==> src/rtl/usb_fs_rx_monitor.sv <==
// usb_fs_rx_monitor: host-side full-speed USB receive monitor.
// Pipeline: 2-flop sync -> DPLL bit recovery -> SYNC detect -> NRZI decode
// -> bit unstuff -> byte assemble -> EOP check.
// Optional CRC5/CRC16 checking is built when USB_RX_MON_CRC_EN is defined;
// otherwise rx_err_crc is tied low and no CRC logic exists.
module usb_fs_rx_monitor #(
  parameter int SAMPLES_PER_BIT = 4,
  parameter int CNT_W           = 11
) (
  input  logic             clk48_host,
  input  logic             reset_n,
  input  logic             usb_d_p,
  input  logic             usb_d_n,
  input  logic             enable,
  output logic [7:0]       rx_data,
  output logic             rx_valid,
  output logic             rx_pkt_start,
  output logic             rx_pkt_end,
  output logic             rx_err_stuff,
  output logic             rx_err_align,
  output logic             rx_err_crc,
  output logic             rx_active,
  output logic [CNT_W-1:0] rx_byte_cnt
);
  localparam int PH_W      = $clog2(SAMPLES_PER_BIT);
  localparam int SAMPLE_PH = SAMPLES_PER_BIT / 2;

  // Line states as {D+, D-}
  localparam logic [1:0] LS_SE0 = 2'b00;
  localparam logic [1:0] LS_K   = 2'b01;
  localparam logic [1:0] LS_J   = 2'b10;
  localparam logic [1:0] LS_SE1 = 2'b11;

  // SYNC pattern KJKJKJKK, bit i set where sample i must be K
  localparam logic [7:0] SYNC_K = 8'hD5;

  typedef enum logic [2:0] {S_IDLE, S_SYNC, S_DATA, S_EOP, S_ABORT} state_t;

  logic [1:0]       rst_ff;
  logic             rst_n;
  logic [1:0]       dp_s, dn_s;
  logic [1:0]       ls, ls_q;
  logic [PH_W-1:0]  phase_q, phase_cur;
  logic             smp;

  state_t           state;
  logic [2:0]       sync_idx;
  logic [1:0]       prev_ls;
  logic [2:0]       ones;
  logic [2:0]       bit_cnt;
  logic [7:0]       shreg;
  logic             eop_2nd;
  logic [2:0]       j_cnt;

  logic             run, is_jk, nrzi_bit, match_sync;
  logic             sync_ok, stuff_err, data_bit, byte_done, eop_ok;
  logic [7:0]       byte_nxt;

  // Reset: asynchronous assert, deassert released through two flops
  always_ff @(posedge clk48_host or negedge reset_n) begin
    if (!reset_n) rst_ff <= 2'b00;
    else          rst_ff <= {rst_ff[0], 1'b1};
  end
  assign rst_n = rst_ff[1];

  // Bring D+/D- into the clock domain; keep last line state for edge detect
  always_ff @(posedge clk48_host or negedge rst_n) begin
    if (!rst_n) begin
      dp_s <= 2'b00;
      dn_s <= 2'b00;
      ls_q <= LS_SE0;
    end else begin
      dp_s <= {dp_s[0], usb_d_p};
      dn_s <= {dn_s[0], usb_d_n};
      ls_q <= ls;
    end
  end
  assign ls = {dp_s[1], dn_s[1]};

  // DPLL: any line change realigns the bit phase; sample mid-bit
  assign phase_cur = (ls != ls_q) ? '0 : phase_q;
  assign smp       = (phase_cur == PH_W'(SAMPLE_PH));

  // Phase counter free-runs mod SAMPLES_PER_BIT between edges
  always_ff @(posedge clk48_host or negedge rst_n) begin
    if (!rst_n) phase_q <= '0;
    else        phase_q <= phase_cur + PH_W'(1);
  end

  assign run        = enable && smp;
  assign is_jk      = (ls == LS_J) || (ls == LS_K);
  assign nrzi_bit   = (ls == prev_ls);
  assign match_sync = (ls == (SYNC_K[sync_idx] ? LS_K : LS_J));
  assign sync_ok    = run && (state == S_SYNC) && match_sync && (sync_idx == 3'd7);
  // SE1, or a 1 where the stuffed 0 should be, kills the packet
  assign stuff_err  = run && (state == S_DATA) &&
                      ((ls == LS_SE1) || (is_jk && (ones == 3'd6) && nrzi_bit));
  // A J/K sample that is not the stuffed 0 carries payload
  assign data_bit   = run && (state == S_DATA) && is_jk && (ones != 3'd6);
  assign byte_done  = data_bit && (bit_cnt == 3'd7);
  assign byte_nxt   = {nrzi_bit, shreg[7:1]};
  assign eop_ok     = run && (state == S_EOP) && eop_2nd && (ls == LS_J);

  // Packet FSM with registered strobes
  always_ff @(posedge clk48_host or negedge rst_n) begin
    if (!rst_n) begin
      state        <= S_IDLE;
      sync_idx     <= 3'd0;
      prev_ls      <= LS_SE0;
      ones         <= 3'd0;
      bit_cnt      <= 3'd0;
      shreg        <= 8'h00;
      eop_2nd      <= 1'b0;
      j_cnt        <= 3'd0;
      rx_data      <= 8'h00;
      rx_valid     <= 1'b0;
      rx_pkt_start <= 1'b0;
      rx_pkt_end   <= 1'b0;
      rx_err_stuff <= 1'b0;
      rx_err_align <= 1'b0;
      rx_active    <= 1'b0;
      rx_byte_cnt  <= '0;
    end else begin
      rx_valid     <= 1'b0;
      rx_pkt_start <= 1'b0;
      rx_pkt_end   <= 1'b0;
      rx_err_stuff <= 1'b0;
      rx_err_align <= 1'b0;
      if (!enable) begin
        state     <= S_IDLE;
        rx_active <= 1'b0;
      end else if (smp) begin
        case (state)
          S_IDLE: begin
            if (ls == LS_K) begin
              state    <= S_SYNC;
              sync_idx <= 3'd1;
            end
          end
          S_SYNC: begin
            if (sync_ok) begin
              state        <= S_DATA;
              rx_pkt_start <= 1'b1;
              rx_active    <= 1'b1;
              rx_byte_cnt  <= '0;
              prev_ls      <= LS_K;
              ones         <= 3'd0;
              bit_cnt      <= 3'd0;
            end else if (match_sync) begin
              sync_idx <= sync_idx + 3'd1;
            end else begin
              state <= S_IDLE;
            end
          end
          S_DATA: begin
            if (ls == LS_SE0) begin
              state   <= S_EOP;
              eop_2nd <= 1'b0;
            end else if (stuff_err) begin
              rx_err_stuff <= 1'b1;
              rx_active    <= 1'b0;
              j_cnt        <= 3'd0;
              state        <= S_ABORT;
            end else begin
              prev_ls <= ls;
              if (data_bit) begin
                ones    <= nrzi_bit ? ones + 3'd1 : 3'd0;
                shreg   <= byte_nxt;
                bit_cnt <= bit_cnt + 3'd1;
                if (byte_done) begin
                  rx_valid <= 1'b1;
                  rx_data  <= byte_nxt;
                  if (rx_byte_cnt != {CNT_W{1'b1}})
                    rx_byte_cnt <= rx_byte_cnt + CNT_W'(1);
                end
              end else begin
                ones <= 3'd0;  // stuffed zero, dropped
              end
            end
          end
          S_EOP: begin
            if (eop_ok) begin
              rx_pkt_end   <= 1'b1;
              rx_err_align <= (bit_cnt != 3'd0);
              rx_active    <= 1'b0;
              state        <= S_IDLE;
            end else if (!eop_2nd && (ls == LS_SE0)) begin
              eop_2nd <= 1'b1;
            end else begin
              rx_active <= 1'b0;
              j_cnt     <= 3'd0;
              state     <= S_ABORT;
            end
          end
          S_ABORT: begin
            if (ls == LS_J) begin
              if (j_cnt == 3'd7) state <= S_IDLE;
              else               j_cnt <= j_cnt + 3'd1;
            end else begin
              j_cnt <= 3'd0;
            end
          end
          default: state <= S_IDLE;
        endcase
      end
    end
  end

`ifdef USB_RX_MON_CRC_EN
  logic [15:0] crc16;
  logic [4:0]  crc5;
  logic [7:0]  pid;
  logic        pid_done;
  logic        crc_bad;

  always_comb begin
    crc_bad = 1'b0;
    case (pid[3:0])
      4'h3, 4'hB, 4'h7, 4'hF: crc_bad = (crc16 != 16'h800D);
      4'h1, 4'h9, 4'h5, 4'hD: crc_bad = (crc5 != 5'h0C);
      default:                crc_bad = 1'b0;
    endcase
  end

  // CRC over unstuffed bits after the PID; checked against residual at EOP
  always_ff @(posedge clk48_host or negedge rst_n) begin
    if (!rst_n) begin
      crc16      <= 16'hFFFF;
      crc5       <= 5'h1F;
      pid        <= 8'h00;
      pid_done   <= 1'b0;
      rx_err_crc <= 1'b0;
    end else begin
      rx_err_crc <= 1'b0;
      if (sync_ok) begin
        crc16    <= 16'hFFFF;
        crc5     <= 5'h1F;
        pid_done <= 1'b0;
      end else if (data_bit) begin
        if (pid_done) begin
          crc16 <= {crc16[14:0], 1'b0} ^ ((nrzi_bit ^ crc16[15]) ? 16'h8005 : 16'h0000);
          crc5  <= {crc5[3:0], 1'b0} ^ ((nrzi_bit ^ crc5[4]) ? 5'h05 : 5'h00);
        end else if (bit_cnt == 3'd7) begin
          pid_done <= 1'b1;
          pid      <= byte_nxt;
        end
      end
      if (eop_ok) rx_err_crc <= pid_done && crc_bad;
    end
  end
`else
  assign rx_err_crc = 1'b0;
`endif

endmodule

==> config.mk <==
export PLATFORM = asap7
export DESIGN_NAME = usb_fs_rx_monitor
export DESIGN_NICKNAME = d
export VERILOG_FILES = /design/src/rtl/usb_fs_rx_monitor.sv
export SDC_FILE = /design/constraint.sdc
export NUM_CORES = 1
export LEC_CHECK = 0
export BUFFER_PORTS_ARGS = -buffer_cell BUFx2_ASAP7_75t_R
export CORE_MARGIN = 1
export CORE_UTILIZATION = 40
export CORNER = TC
export CTS_CLUSTER_DIAMETER = 5
export DETAILED_ROUTE_END_ITERATION = 10
export PLACE_DENSITY = 0.61
export RECOVER_POWER = 50
export SLEW_MARGIN = 0
export SYNTH_ARGS = -nofsm -noshare
export SYNTH_HDL_FRONTEND = slang
export SYNTH_SLANG_ARGS = --single-unit
==> constraint.sdc <==
# times in ps, capacitances in fF
create_clock -name clk48_host -period 290 [get_ports clk48_host]
set_input_delay 29 -clock clk48_host [delete_from_list [all_inputs] [get_ports clk48_host]]
set_output_delay 29 -clock clk48_host [all_outputs]
set_load 5 [all_outputs]
* After elaboration in Yosys (flattened, before gate mapping) *
Memory sizes are Yosys's and may differ from the RTL's.
Cells that the tools add are included.

word-level totals
  bits in registers = 61
  latch bits = 0
  memory bits (writable) = 0
  memory bits (read-only) = 8
  input port bits = 5
  output and inout port bits = 26
  logic and storage cells = 191
  memories = 1

memories
  name              words  width  rd ports  clocked after memory_dff  wr ports  line  text
  (name not given)  8      1      1         0                         0         93    assign match_sync = (ls == (SYNC_K[sync_idx] ? LS_K : LS_J));

cells by class
  add/sub/neg operators = 6
  $mul = 0
  divide/modulo/power cells = 0
  magnitude comparators = 1
  equality and inequality tests = 43
  shift operators = 0
  mux-type cells = 82
  bitwise operators = 2
  reductions and logical operators = 35

operators with widths
  cell                     number
  $mux W3                  27
  $mux W11                 6
  $mux W1                  35
  $reduce_and A6 Y1        5
  $ne A3 B3 Y1 const B     8
  $ne A2 B2 Y1 const B     11
  $pmux W11 S2             1
  $reduce_and A7 Y1        3
  $pmux W3 S2              3
  $eq A3 B3 Y1 const B     5
  $logic_and A1 B1 Y1      15
  $pmux W3 S5              1
  $add A3 B1 Y3 const B    4
  $add A11 B1 Y11 const B  1
  $ne A11 B11 Y1 const B   1
  $mux W2                  5
  $pmux W3 S3              1
  $reduce_and A9 Y1        1
  $ne A2 B1 Y1 const B     4
  $ne A4 B4 Y1 const B     2
  $reduce_and A8 Y1        1
  $eq A2 B2 Y1 const B     3
  $eq A3 B2 Y1 const B     2
  $reduce_bool A2 Y1       3
  17 further kinds         21

* Longest topological paths before layout *
Gate-level depths: netlist of run 1.

  word-level depth = 15
  depth in mapped cells = 9
  mapped depth without buffers = 6

* Worst setup path before layout of run 1 *
No wires, ideal clock.

  path type = register -> register
  start point = reg dp_s[1]
  end point = reg rx_byte_cnt[10]
  setup time = 24.2 ps
  arrival = 307.1 ps
  required time = 265.8 ps
  path slack = -41.2 ps
  cell stages (with the launch flop) = 8
  path buffers = 2
  clock period less this slack = 331.2 ps
  path through = DFFASRHQNx1 XOR2x2 OR5x1 BUFx3 OR3x1 BUFx2 OR3x1 AOI21x1

between the ends
  longest elaborated chain between the ends = 10
  elaborated cells between the ends (all ways) = 28
  classes of those cells = 12 x eq/ne; 1 x mux; 15 x reduce/logical

RTL lines
  element                               line    text
  start, declared                       41      logic [1:0] dp_s, dn_s;
  start signal, assigned                73      dp_s <= {dp_s[0], usb_d_p};
  $ne A2 B2 Y1                          81      assign phase_cur = (ls != ls_q) ? '0 : phase_q;
  $mux W2                               81
  $eq A2 B2 Y1                          82      assign smp = (phase_cur == PH_W'(SAMPLE_PH));
  $logic_and A1 B1 Y1                   90      assign run = enable && smp;
  $logic_and A1 B1 Y1                   96, 99
  $logic_and A1 B1 Y1 (2 in series)     99      assign data_bit = run && (state == S_DATA) && is_jk && (ones != 3'd6);
  $logic_and A1 B1 Y1                   100     assign byte_done = data_bit && (bit_cnt == 3'd7);
  $ne A2 B2 Y1 (no source line)         --
  $reduce_and A9 Y1 (no source line) *  --
  end signal, assigned                  174     rx_byte_cnt <= rx_byte_cnt + CNT_W'(1);
  end, declared                         23      output logic [CNT_W-1:0] rx_byte_cnt

Mark *: on every way between the ends. The rest lies on a longest branch, timed or not.
A chain may end at the register's enable or synchronous reset.

* Worst setup path after layout of run 1 *
  start point = reg dp_s[1]
  end point = reg state[0]

between the ends
  longest elaborated chain between the ends = 11
  elaborated cells between the ends (all ways) = 36
  classes of those cells = 13 x eq/ne; 7 x mux; 16 x reduce/logical

RTL lines
  element                                               line      text
  $ne A2 B2 Y1                                          81
  $mux W2                                               81
  $eq A2 B2 Y1                                          82
  $logic_and A1 B1 Y1                                   90
  $logic_and A1 B1 Y1 (on tied branches) (3 in series)  102, 94
  $mux W3 (on tied branches)                            182, 141
  $pmux W3 S5                                           133       case (state)
  $mux W3                                               132       end else if (smp) begin
  $mux W3                                               129       if (!enable) begin
  end signal, assigned                                  130       state <= S_IDLE;
  end signal, assigned                                  136       state <= S_SYNC;
  end signal, assigned                                  186       state <= S_IDLE;
  end, declared                                         46        state_t state;

Parallel ways exist; a longest one is shown, timed or not. The select of a mux whose other input is x is not followed.

==> qor.yml, run 1 <==
layout:
  final_util_pct: 56.43
  fin_area_sq_um: 69.49
  drive_gt1_share_pct: 44.73
  stdcell_count: 632
  fin_nets: 550
  area_growth_pct: 39.32
  antenna_cells: 0
placement:
  dp_slack_ps: -42.61
  place_inst: 591
  dp_hpwl_microns: 842
  gp_congestion: 0.6005
  port_buffers: 29
  dpl_cell_area_sq_um: 63.83
floorplanning:
  die_h_microns: 13.17
  die_w_microns: 13.17
  dieArea_sq_um: 173.3
  initial_core_util_pct: 40.50
  num_rows: 41
  ios: 31
  core_sq_um: 123.1
timing:
  min_period_ps: 330.5
  slew-limit-headroom_pct: 35.58
  max_freq_ghz: 3.025
  fin_crit_sh_pct: 114.0
  clock_skew_ps: 4.260
  finalHoldViolCount: 0
  worstMarginPinSlew_ps: 206.1
  setup_violations: 44
  timing.final.ws_setup_ps: -40.54
  slew_viol_final: 0
  rsz0062_at_grt: "yes"
worst_setup_path:
  cp-startpoint: "dp_s[1]"
  startpoint_type: "register"
  cp_max_fo: 6
  end_kind: "register"
  crit_path_cell_trace: "BUFx6f > BUFx6f > OR5x1 > AO21x1 > OR4x1 > OR4x1 > OA211x2"
  r2r-start: "dp_s[1]"
  cpLargestDelayFamily: "simple AND/OR/NAND/NOR gates"
  critical_path_buf_inv_count: 2
  reg2reg_setup_slack_ps: -41
  cp.arrival_ps: 387
  critPathMaxStageDelay_ps: 73
  critPathKind: "reg -> reg"
  ff2ff_path_depth: 7
  cp.required_ps: 347
  slowest_stage: "DFFASRHQNx1"
  r2r_end: "state[0]"
drt:
  vias_per_cell: 6.435
  dr.first_iter.drc_count: 124
  wl_mm: 1.101
  via_count: 4067
  postRouteAntennaNets: 0
  m2_length_microns: 437
  wl_per_cell_microns: 1.742
  dr_wl_m3_microns: 538
  route.m4.wl_microns: 81
  route.detailed.drc: 0
  dr.pass1.iters: 3
synth:
  ys_types: 38
  postSynthCellCount: 353
  seq_area_frac_synth_pct: 45.60
  yosys.area_share.xor_xnor_pct: 2.572
  synth_compound_gate_area_share_pct: 19.67
  syn_avg_cell_area_sq_um: 0.1413
  synth_adder_area_share_pct: 0
  ys_ff_latch: 60
  synth_comb_area_leader: "simple AND/OR/NAND/NOR gates"
  syn_area_sq_um: 49.88
  ys_warn_count: 1
  synthSimpleGateAreaFrac_pct: 24.26
clocking:
  h-tree-depth: 3
  cts.sinks: 60
  clk_path_buf_depth: 2
  cts.clk_slew.worst_paths_ps: 23
  cts-root-buf: "BUFx4"
  cts_tree: "built"
  cts_buffers: 9
  clk_latency_ps: 63
worst_hold_path:
  min_path_type: "in -> async"
status:
  failed_checks: "setup timing"
  status: "complete, but fails checks"
power:
  vdd_drop_max_mv: 3.601
  pwr_density_cell_mw_per_mm2: 5931
  power_leakage_nw: 67.34
grt:
  grt_max_degree: 36
  grt_pass1_wl_mm: 1.798
  first_global_vias: 3796
  grt_overflow: 0
  grt_usage_pct: 8.040
run:
  cap_viol_max_count: 0
layout make-up:
class                      count  area [sq um]
tap                           82         2.391
clock buffer                  12         1.371
multi-input combinational    221         24.54
sequential                    60         22.74
inverter                      54         2.449
clock inverter                 4        0.3791
fill                         680         53.65
timing repair buffer         137         12.90
tie                           62         2.712
worst min-delay path: stages:
cell and delay (ps):
BUFx2 13, BUFx2 15, BUFx2 15, BUFx2 16
BUFx2 18
kinds of logic (layout without fill, tap and decap cells):
kind of cell | after synthesis | count (layout)
AO/OA/AOI/OAI | 89 | 89
other | 2 | 62
flip-flops | 60 | 60
AND/OR/NAND/NOR | 124 | 124
buffers and inverters | 70 | 207
XOR/XNOR | 8 | 8
sequential cells by signal, summed over array words and instances, names as in the netlist:
name          count
rx_byte_cnt      11
rx_data           8
shreg             7
bit_cnt           3
j_cnt             3
ones              3
state             3
sync_idx          3
dn_s              2
dp_s              2
ls_q              2
phase_q           2
prev_ls           2
rst_ff            2
eop_2nd           1
rx_active         1
rx_err_align      1
rx_err_stuff      1
rx_pkt_end        1
rx_pkt_start      1
rx_valid          1
worst max-delay path by stage:
stage,to,slack [ps],cells past startpoint
final,state[0],-41,7
after global routing,state[0],-46,7
after CTS,state[1],-39,8
after detailed placement,state[0],-43,7
after global placement,state[0],-35,7
after floorplan,bit_cnt[0],-39,7
Yosys cell counts:
| cell | count | share of area (%) |
|---|---|---|
| AO22x1 | 1 | 0.26 |
| BUFx6f | 2 | 0.58 |
| INVx1 | 51 | 4.5 |
| NAND2x1 | 21 | 3.7 |
| NOR3x1 | 1 | 0.32 |
| OR4x1 | 13 | 2.7 |
| AND5x1 | 9 | 2.1 |
| TIELOx1 | 1 | 0.088 |
| OAI22x1 | 2 | 0.58 |
| OA21x2 | 27 | 5.5 |
| NOR2x1 | 10 | 1.8 |
| INVx2 | 2 | 0.23 |
| AO32x1 | 2 | 0.47 |
| AND3x1 | 15 | 2.6 |
| BUFx3 | 5 | 0.88 |
| OA211x2 | 9 | 2.1 |
| BUFx2 | 8 | 1.2 |
| AND5x2 | 2 | 1.2 |
| XNOR2x2 | 4 | 1.3 |
| AND4x1 | 10 | 2.0 |
| BUFx4f | 1 | 0.23 |
| AO22x2 | 1 | 0.29 |
| DFFASRHQNx1 | 60 | 46 |
| OAI21x1 | 5 | 1.2 |
| AO21x1 | 25 | 4.4 |
| OA31x2 | 2 | 0.88 |
| OR3x1 | 17 | 3.0 |
| AOI211x1 | 2 | 0.70 |
| AND2x2 | 12 | 2.1 |
| AOI22x1 | 1 | 0.29 |
| OR2x2 | 8 | 1.4 |
| OA221x2 | 1 | 0.47 |
| XOR2x2 | 4 | 1.3 |
| TIEHIx1 | 1 | 0.088 |
| AO21x2 | 1 | 0.20 |
| OR5x1 | 6 | 1.4 |
| INVx3 | 1 | 0.15 |
| AOI21x1 | 10 | 2.3 |
through the flow:
stage                     hold slack (ps)  total power, mW  setup TNS, ps
after floorplan                     7.837           0.2061         -652.4
after global placement              21.29           0.2202         -935.3
after detailed placement            21.56           0.2209          -1077
after CTS                           9.963           0.4159         -943.0
after global routing                8.846           0.4290          -1256
final                               12.64           0.4121          -1010
where the power goes:
group	switching [mW]	internal (mW)
Combinational	0.0274	0.0250
Clock	0.0978	0.0920
Sequential	0.00372	0.166
layout by cell type, fill, tap and decap left out, types with 2 or more instances in the layout:
master / synthesis / layout
OR2x2: 8 / 8
OA21x2: 27 / 27
NOR2x1: 10 / 7
AO21x2: 1 / 2
BUFx12f: 0 / 2
INVx2: 2 / 3
TIEHIx1: 1 / 61
AND2x4: 0 / 2
DFFASRHQNx1: 60 / 60
NAND2x2: 0 / 7
AO21x1: 25 / 24
OAI22x1: 2 / 2
AO32x1: 2 / 2
AOI211x1: 2 / 2
INVx1: 51 / 50
INVx4: 0 / 4
AND3x4: 0 / 2
XNOR2x2: 4 / 4
BUFx6f: 2 / 20
AND2x2: 12 / 10
OR5x1: 6 / 6
AND4x1: 10 / 8
XOR2x2: 4 / 4
AND3x1: 15 / 13
AOI21x1: 10 / 10
BUFx3: 5 / 74
BUFx4: 0 / 9
OR4x1: 13 / 13
OAI21x1: 5 / 5
AND4x2: 0 / 2
BUFx2: 8 / 42
AND5x1: 9 / 7
OA31x2: 2 / 2
OA211x2: 9 / 9
OR3x1: 17 / 16
AND5x2: 2 / 4
NOR2x2: 0 / 3
NAND2x1: 21 / 14
routing by layer:
metal  track usage, %  share of wire, %
M7                  0                 0
M6                  0                 0
M5              3.415               3.9
M4              2.271               7.4
M3              15.29                49
M2              18.72                40
what timing repair did:
action | 4_1_cts | 5_1_grt
gates resized for setup | 25 | 13
setup buffers | 9 | 6
hold buffers | 11 | 0
pin swaps | 44 | 29
setup endpoints to repair | 43 | 44
hold endpoints to repair | 5 | 0
Power figures use the tool's default switching activity.
==> run 2: changes to the inputs <==
--- a/config.mk
+++ b/config.mk
@@ -5,6 +5,7 @@
 export SDC_FILE = /design/constraint.sdc
 export NUM_CORES = 1
 export LEC_CHECK = 0
+export ABC_AREA = 1
 export BUFFER_PORTS_ARGS = -buffer_cell BUFx2_ASAP7_75t_R
 export CORE_MARGIN = 1
 export CORE_UTILIZATION = 40
==> constraint.sdc (replaced) <==
# times in ps, capacitances in fF
create_clock -name clk48_host -period 280 [get_ports clk48_host]
set_input_delay 28 -clock clk48_host [delete_from_list [all_inputs] [get_ports clk48_host]]
set_output_delay 28 -clock clk48_host [all_outputs]
set_load 5 [all_outputs]
==> run 2 against run 1 <==
The flow still finishes with violations (setup timing). Area after synthesis up 12%. Combinational power up 140%. Maximum frequency grew 3.6%. Sequential cell count is the same. Critical path type unchanged.
==> qor.yml, run 2 <==
status:
  status: "complete, but fails checks"
  failed_checks: "setup timing"
floorplanning:
  dieArea_sq_um: 190.9  # +10%
  die_w_microns: 13.82  # +5.0%
  initial_core_util_pct: 40.88  # +0.38 points
  ios: 31  # unchanged
  num_rows: 43  # +4.9%
  core_sq_um: 136.7  # +11%
  die_h_microns: 13.82  # +5.0%
timing:
  finalHoldViolCount: 0  # unchanged
  fin_crit_sh_pct: 114.0  # about the same
  max_freq_ghz: 3.133  # +3.6%
  hold-worst-slack_ps: 13.95  # +1.306 ps
  setup_violations: 39  # -11%
  slew_viol_final: 0  # unchanged
  rsz0062_at_grt: "yes"
  slew-limit-headroom_pct: 61.45  # +26 points
  timing.final.ws_setup_ps: -39.18  # +1.368 ps
  clock_skew_ps: 4.127  # -0.1330 ps
  min_period_ps: 319.2  # -11.37 ps
  worstMarginPinSlew_ps: 123.4  # -82.78 ps
drt:
  wl_per_cell_microns: 1.434  # -18%
  dr.pass1.iters: 2  # -1
  wl_mm: 1.004  # -8.8%
  route.m4.wl_microns: 75  # -7.4%
  vias_per_cell: 5.673  # -12%
  m2_length_microns: 407  # -6.9%
  via_count: 3971  # -2.4%
  dr_wl_m3_microns: 490  # -8.9%
  route.detailed.drc: 0  # unchanged
  postRouteAntennaNets: 0  # unchanged
  dr.first_iter.drc_count: 42  # -66%
layout:
  largestRegisters: "rx_byte_cnt: 11 flops, rx_data: 8 flops, shreg: 7 flops"
  final_util_pct: 55.85  # -0.58 points
  area_growth_pct: 36.61
  max_flop_register: "rx_byte_cnt"
  fillCellCount: 747  # +9.9%
  antenna_cells: 0  # unchanged
  multi_input_area_sq_um: 29.35  # +20%
  layout_commonest_cell: "BUFx3"
  final_cell_mix: "81 x BUFx3, 61 x TIEHIx1, 60 x DFFASRHQNx1, 54 x INVx1, 43 x BUFx2"
  largest_reg_flops: 11  # unchanged
  fin_nets: 614  # +12%
  regArea_sq_um: 22.74  # unchanged
  drive_gt1_share_pct: 41.21  # -3.5 points
clocking:
  clk_path_buf_depth: 2  # unchanged
  cts-root-buf: "BUFx4"
  cts.sinks: 60  # unchanged
  cts_buffers: 9  # unchanged
  cts_tree: "built"
  h-tree-depth: 3  # unchanged
  clk_latency_ps: 63  # about the same
  cts.clk_slew.worst_paths_ps: 20  # -3 ps
worst_setup_path:
  slowest_stage: "DFFASRHQNx1"
  startpoint_type: "register"
  path_common_cell: "NAND2x2"
  crit_path_cell_trace: "BUFx3 > XNOR2x2 > NAND2x2 > OAI21x1 > NAND2x1 > NAND2x2 > BUFx3 > NOR3x2 > BUFx6f > NAND3x1 > NAND2x2"
  cp.required_ps: 326  # -21 ps
  critPathKind: "reg -> reg"
  cpLargestDelayFamily: "simple AND/OR/NAND/NOR gates"
  cp_max_fo: 6  # unchanged
  cp.arrival_ps: 365  # -22 ps
  critPathMaxStageDelay_ps: 76  # +3 ps
  critical_path_buf_inv_count: 3  # +1
  end_kind: "register"
synth:
  syn_avg_cell_area_sq_um: 0.1373  # -2.8%
  yosys.area_share.xor_xnor_pct: 2.062  # -0.51 points
  synth_area_leader_cell: "DFFASRHQNx1"
  synth_compound_gate_area_share_pct: 15.61  # -4.1 points
  yosysMostFrequentCell: "INVx1"
  ys_top_cells_by_count: "63 x INVx1, 60 x DFFASRHQNx1, 44 x NOR2x1, 36 x AO21x1, 35 x NAND2x1"
  synth_top_area_share_pct: 40.71  # -4.9 points
  synth_comb_area_leader: "simple AND/OR/NAND/NOR gates"
  synth_adder_area_share_pct: 0  # unchanged
  postSynthCellCount: 407  # +15%
  ys_types: 35  # -7.9%
  ys_top_cells_by_area: "DFFASRHQNx1 41%, NOR2x1 6.9%, OAI21x1 5.8%"
  synth-main-ff-cell: "DFFASRHQNx1"
  ys_warn_count: 1  # unchanged
  seq_area_frac_synth_pct: 40.71  # -4.9 points
  syn_area_sq_um: 55.87  # +12%
  async_flop_share_pct: 100.0  # unchanged
  ys_ff_latch: 60  # unchanged
  synthSimpleGateAreaFrac_pct: 31.97  # +7.7 points
power:
  power_leakage_nw: 71.08  # +5.6%
  pwr_density_cell_mw_per_mm2: 6535  # +10%
  vdd_drop_max_mv: 2.786  # -23%
grt:
  grt_usage_pct: 6.923  # -1.1 points
  first_global_vias: 3878  # +2.2%
  use_m3_pct: 13.60  # -1.7 points
  grt_max_degree: 28  # -22%
  busiest_layer: "M2"
  grt_pass1_wl_mm: 1.726  # -4.0%
  grt_overflow: 0  # unchanged
  use_m2_pct: 15.52  # -3.2 points
  grt_use_m4_pct: 2.144  # -0.13 points
placement:
  gp_congestion: 0.5364  # -11%
  dp_hpwl_microns: 782.4  # -7.1%
  port_buffers: 29  # unchanged
run:
  cap_viol_max_count: 0  # unchanged
worst_hold_path:
  min_path_type: "in -> async"
==> run 2: cell count changes after synthesis, moves of 7 or more <==
| cell | before | now |
|---|---|---|
| OA211x2 | 9 | 1 |
| AND4x1 | 10 | 0 |
| OA21x2 | 27 | 6 |
| INVx2 | 2 | 9 |
| NAND3x1 | 0 | 18 |
| AND5x1 | 9 | 0 |
| NOR2x1 | 10 | 44 |
| AO21x1 | 25 | 36 |
| NAND2x1 | 21 | 35 |
| OR4x1 | 13 | 0 |
| OAI21x1 | 5 | 28 |
| NAND2x2 | 0 | 12 |
| INVx1 | 51 | 63 |
==> run 2: metal layers <==
metal	part of all wire, %	up-vias
M1	-	1614
M2	41	2192
M3	49	134
M4	7.5	31
M5	3.0	0
M6	0	0
M7	0	-
==> run 2: cells by family after synthesis <==
family                    Yosys count
AOI/OAI and AO/OA                  84
xor gates and xnor gates            7
buffers and inverters              89
DFF                                60
other                               2
and+or+nand+nor                   165
==> run 2: worst paths after layout <==
path	start	end	cells past startpoint	slack [ps]
worst max-delay path	dn_s[1]	rx_byte_cnt[7]	11	-39
worst max register to register	dn_s[1]	rx_byte_cnt[7]	11	-39
worst min register to register	dn_s[0]	dn_s[1]	1	47
min in group clk48_host	usb_d_p	dp_s[0]	4	16
max in group asynchronous	rst_ff[1]	bit_cnt[0]	2	97
worst min-delay path	reset_n	rst_ff[0]	5	14
==> run 2: per-stage QoR <==
| step | total power, mW | std cells | setup TNS, ps | worst slack (ps) | instance area [sq um] |
|---|---|---|---|---|---|
| 6_report | 0.4988 | 700 | -900.2 | -39.18 | 76.33 |
| 2_1_floorplan | 0.2772 | 467 | -1409 | -65.24 | 58.71 |
| 5_1_grt | 0.5190 | 700 | -1336 | -48.27 | 76.33 |
| 4_1_cts | 0.4962 | 692 | -957.9 | -40.74 | 74.14 |
| 3_5_place_dp | 0.3074 | 659 | -1147 | -40.14 | 70.03 |
| 3_3_place_gp | 0.3064 | 659 | -1016 | -35.97 | 70.03 |
==> run 2: worst min-delay path: stages <==
cell and delay (ps):
BUFx2 13, BUFx2 15, BUFx2 15, BUFx2 15
BUFx2 18
==> run 2: final cells by class <==
| type | instances | share of cell area [%] |
|---|---|---|
| clock buffers | 11 | 1.566 |
| clock inverters | 5 | 0.5540 |
| inverters | 75 | 4.986 |
| multi-input cells | 256 | 38.45 |
| flip-flops and latches | 60 | 29.80 |
| well taps | 86 | 3.286 |
| tie cells | 62 | 3.553 |
| repair buffers | 145 | 17.80 |
==> run 2: report_power, final <==
group | internal (mW) | switching [mW]
combinational | 0.0562 | 0.0720
clock | 0.0843 | 0.0998
sequential | 0.180 | 0.00645
==> run 2: what timing repair did <==
action                                  in CTS  in global routing
endpoints found under the setup margin      45                 45
resized for setup                           28                 33
setup buffers                                5                 12
cloned                                       1                  0
hold endpoints to repair                     5                  0
hold buffers                                11                  0
pin swaps                                   12                 23
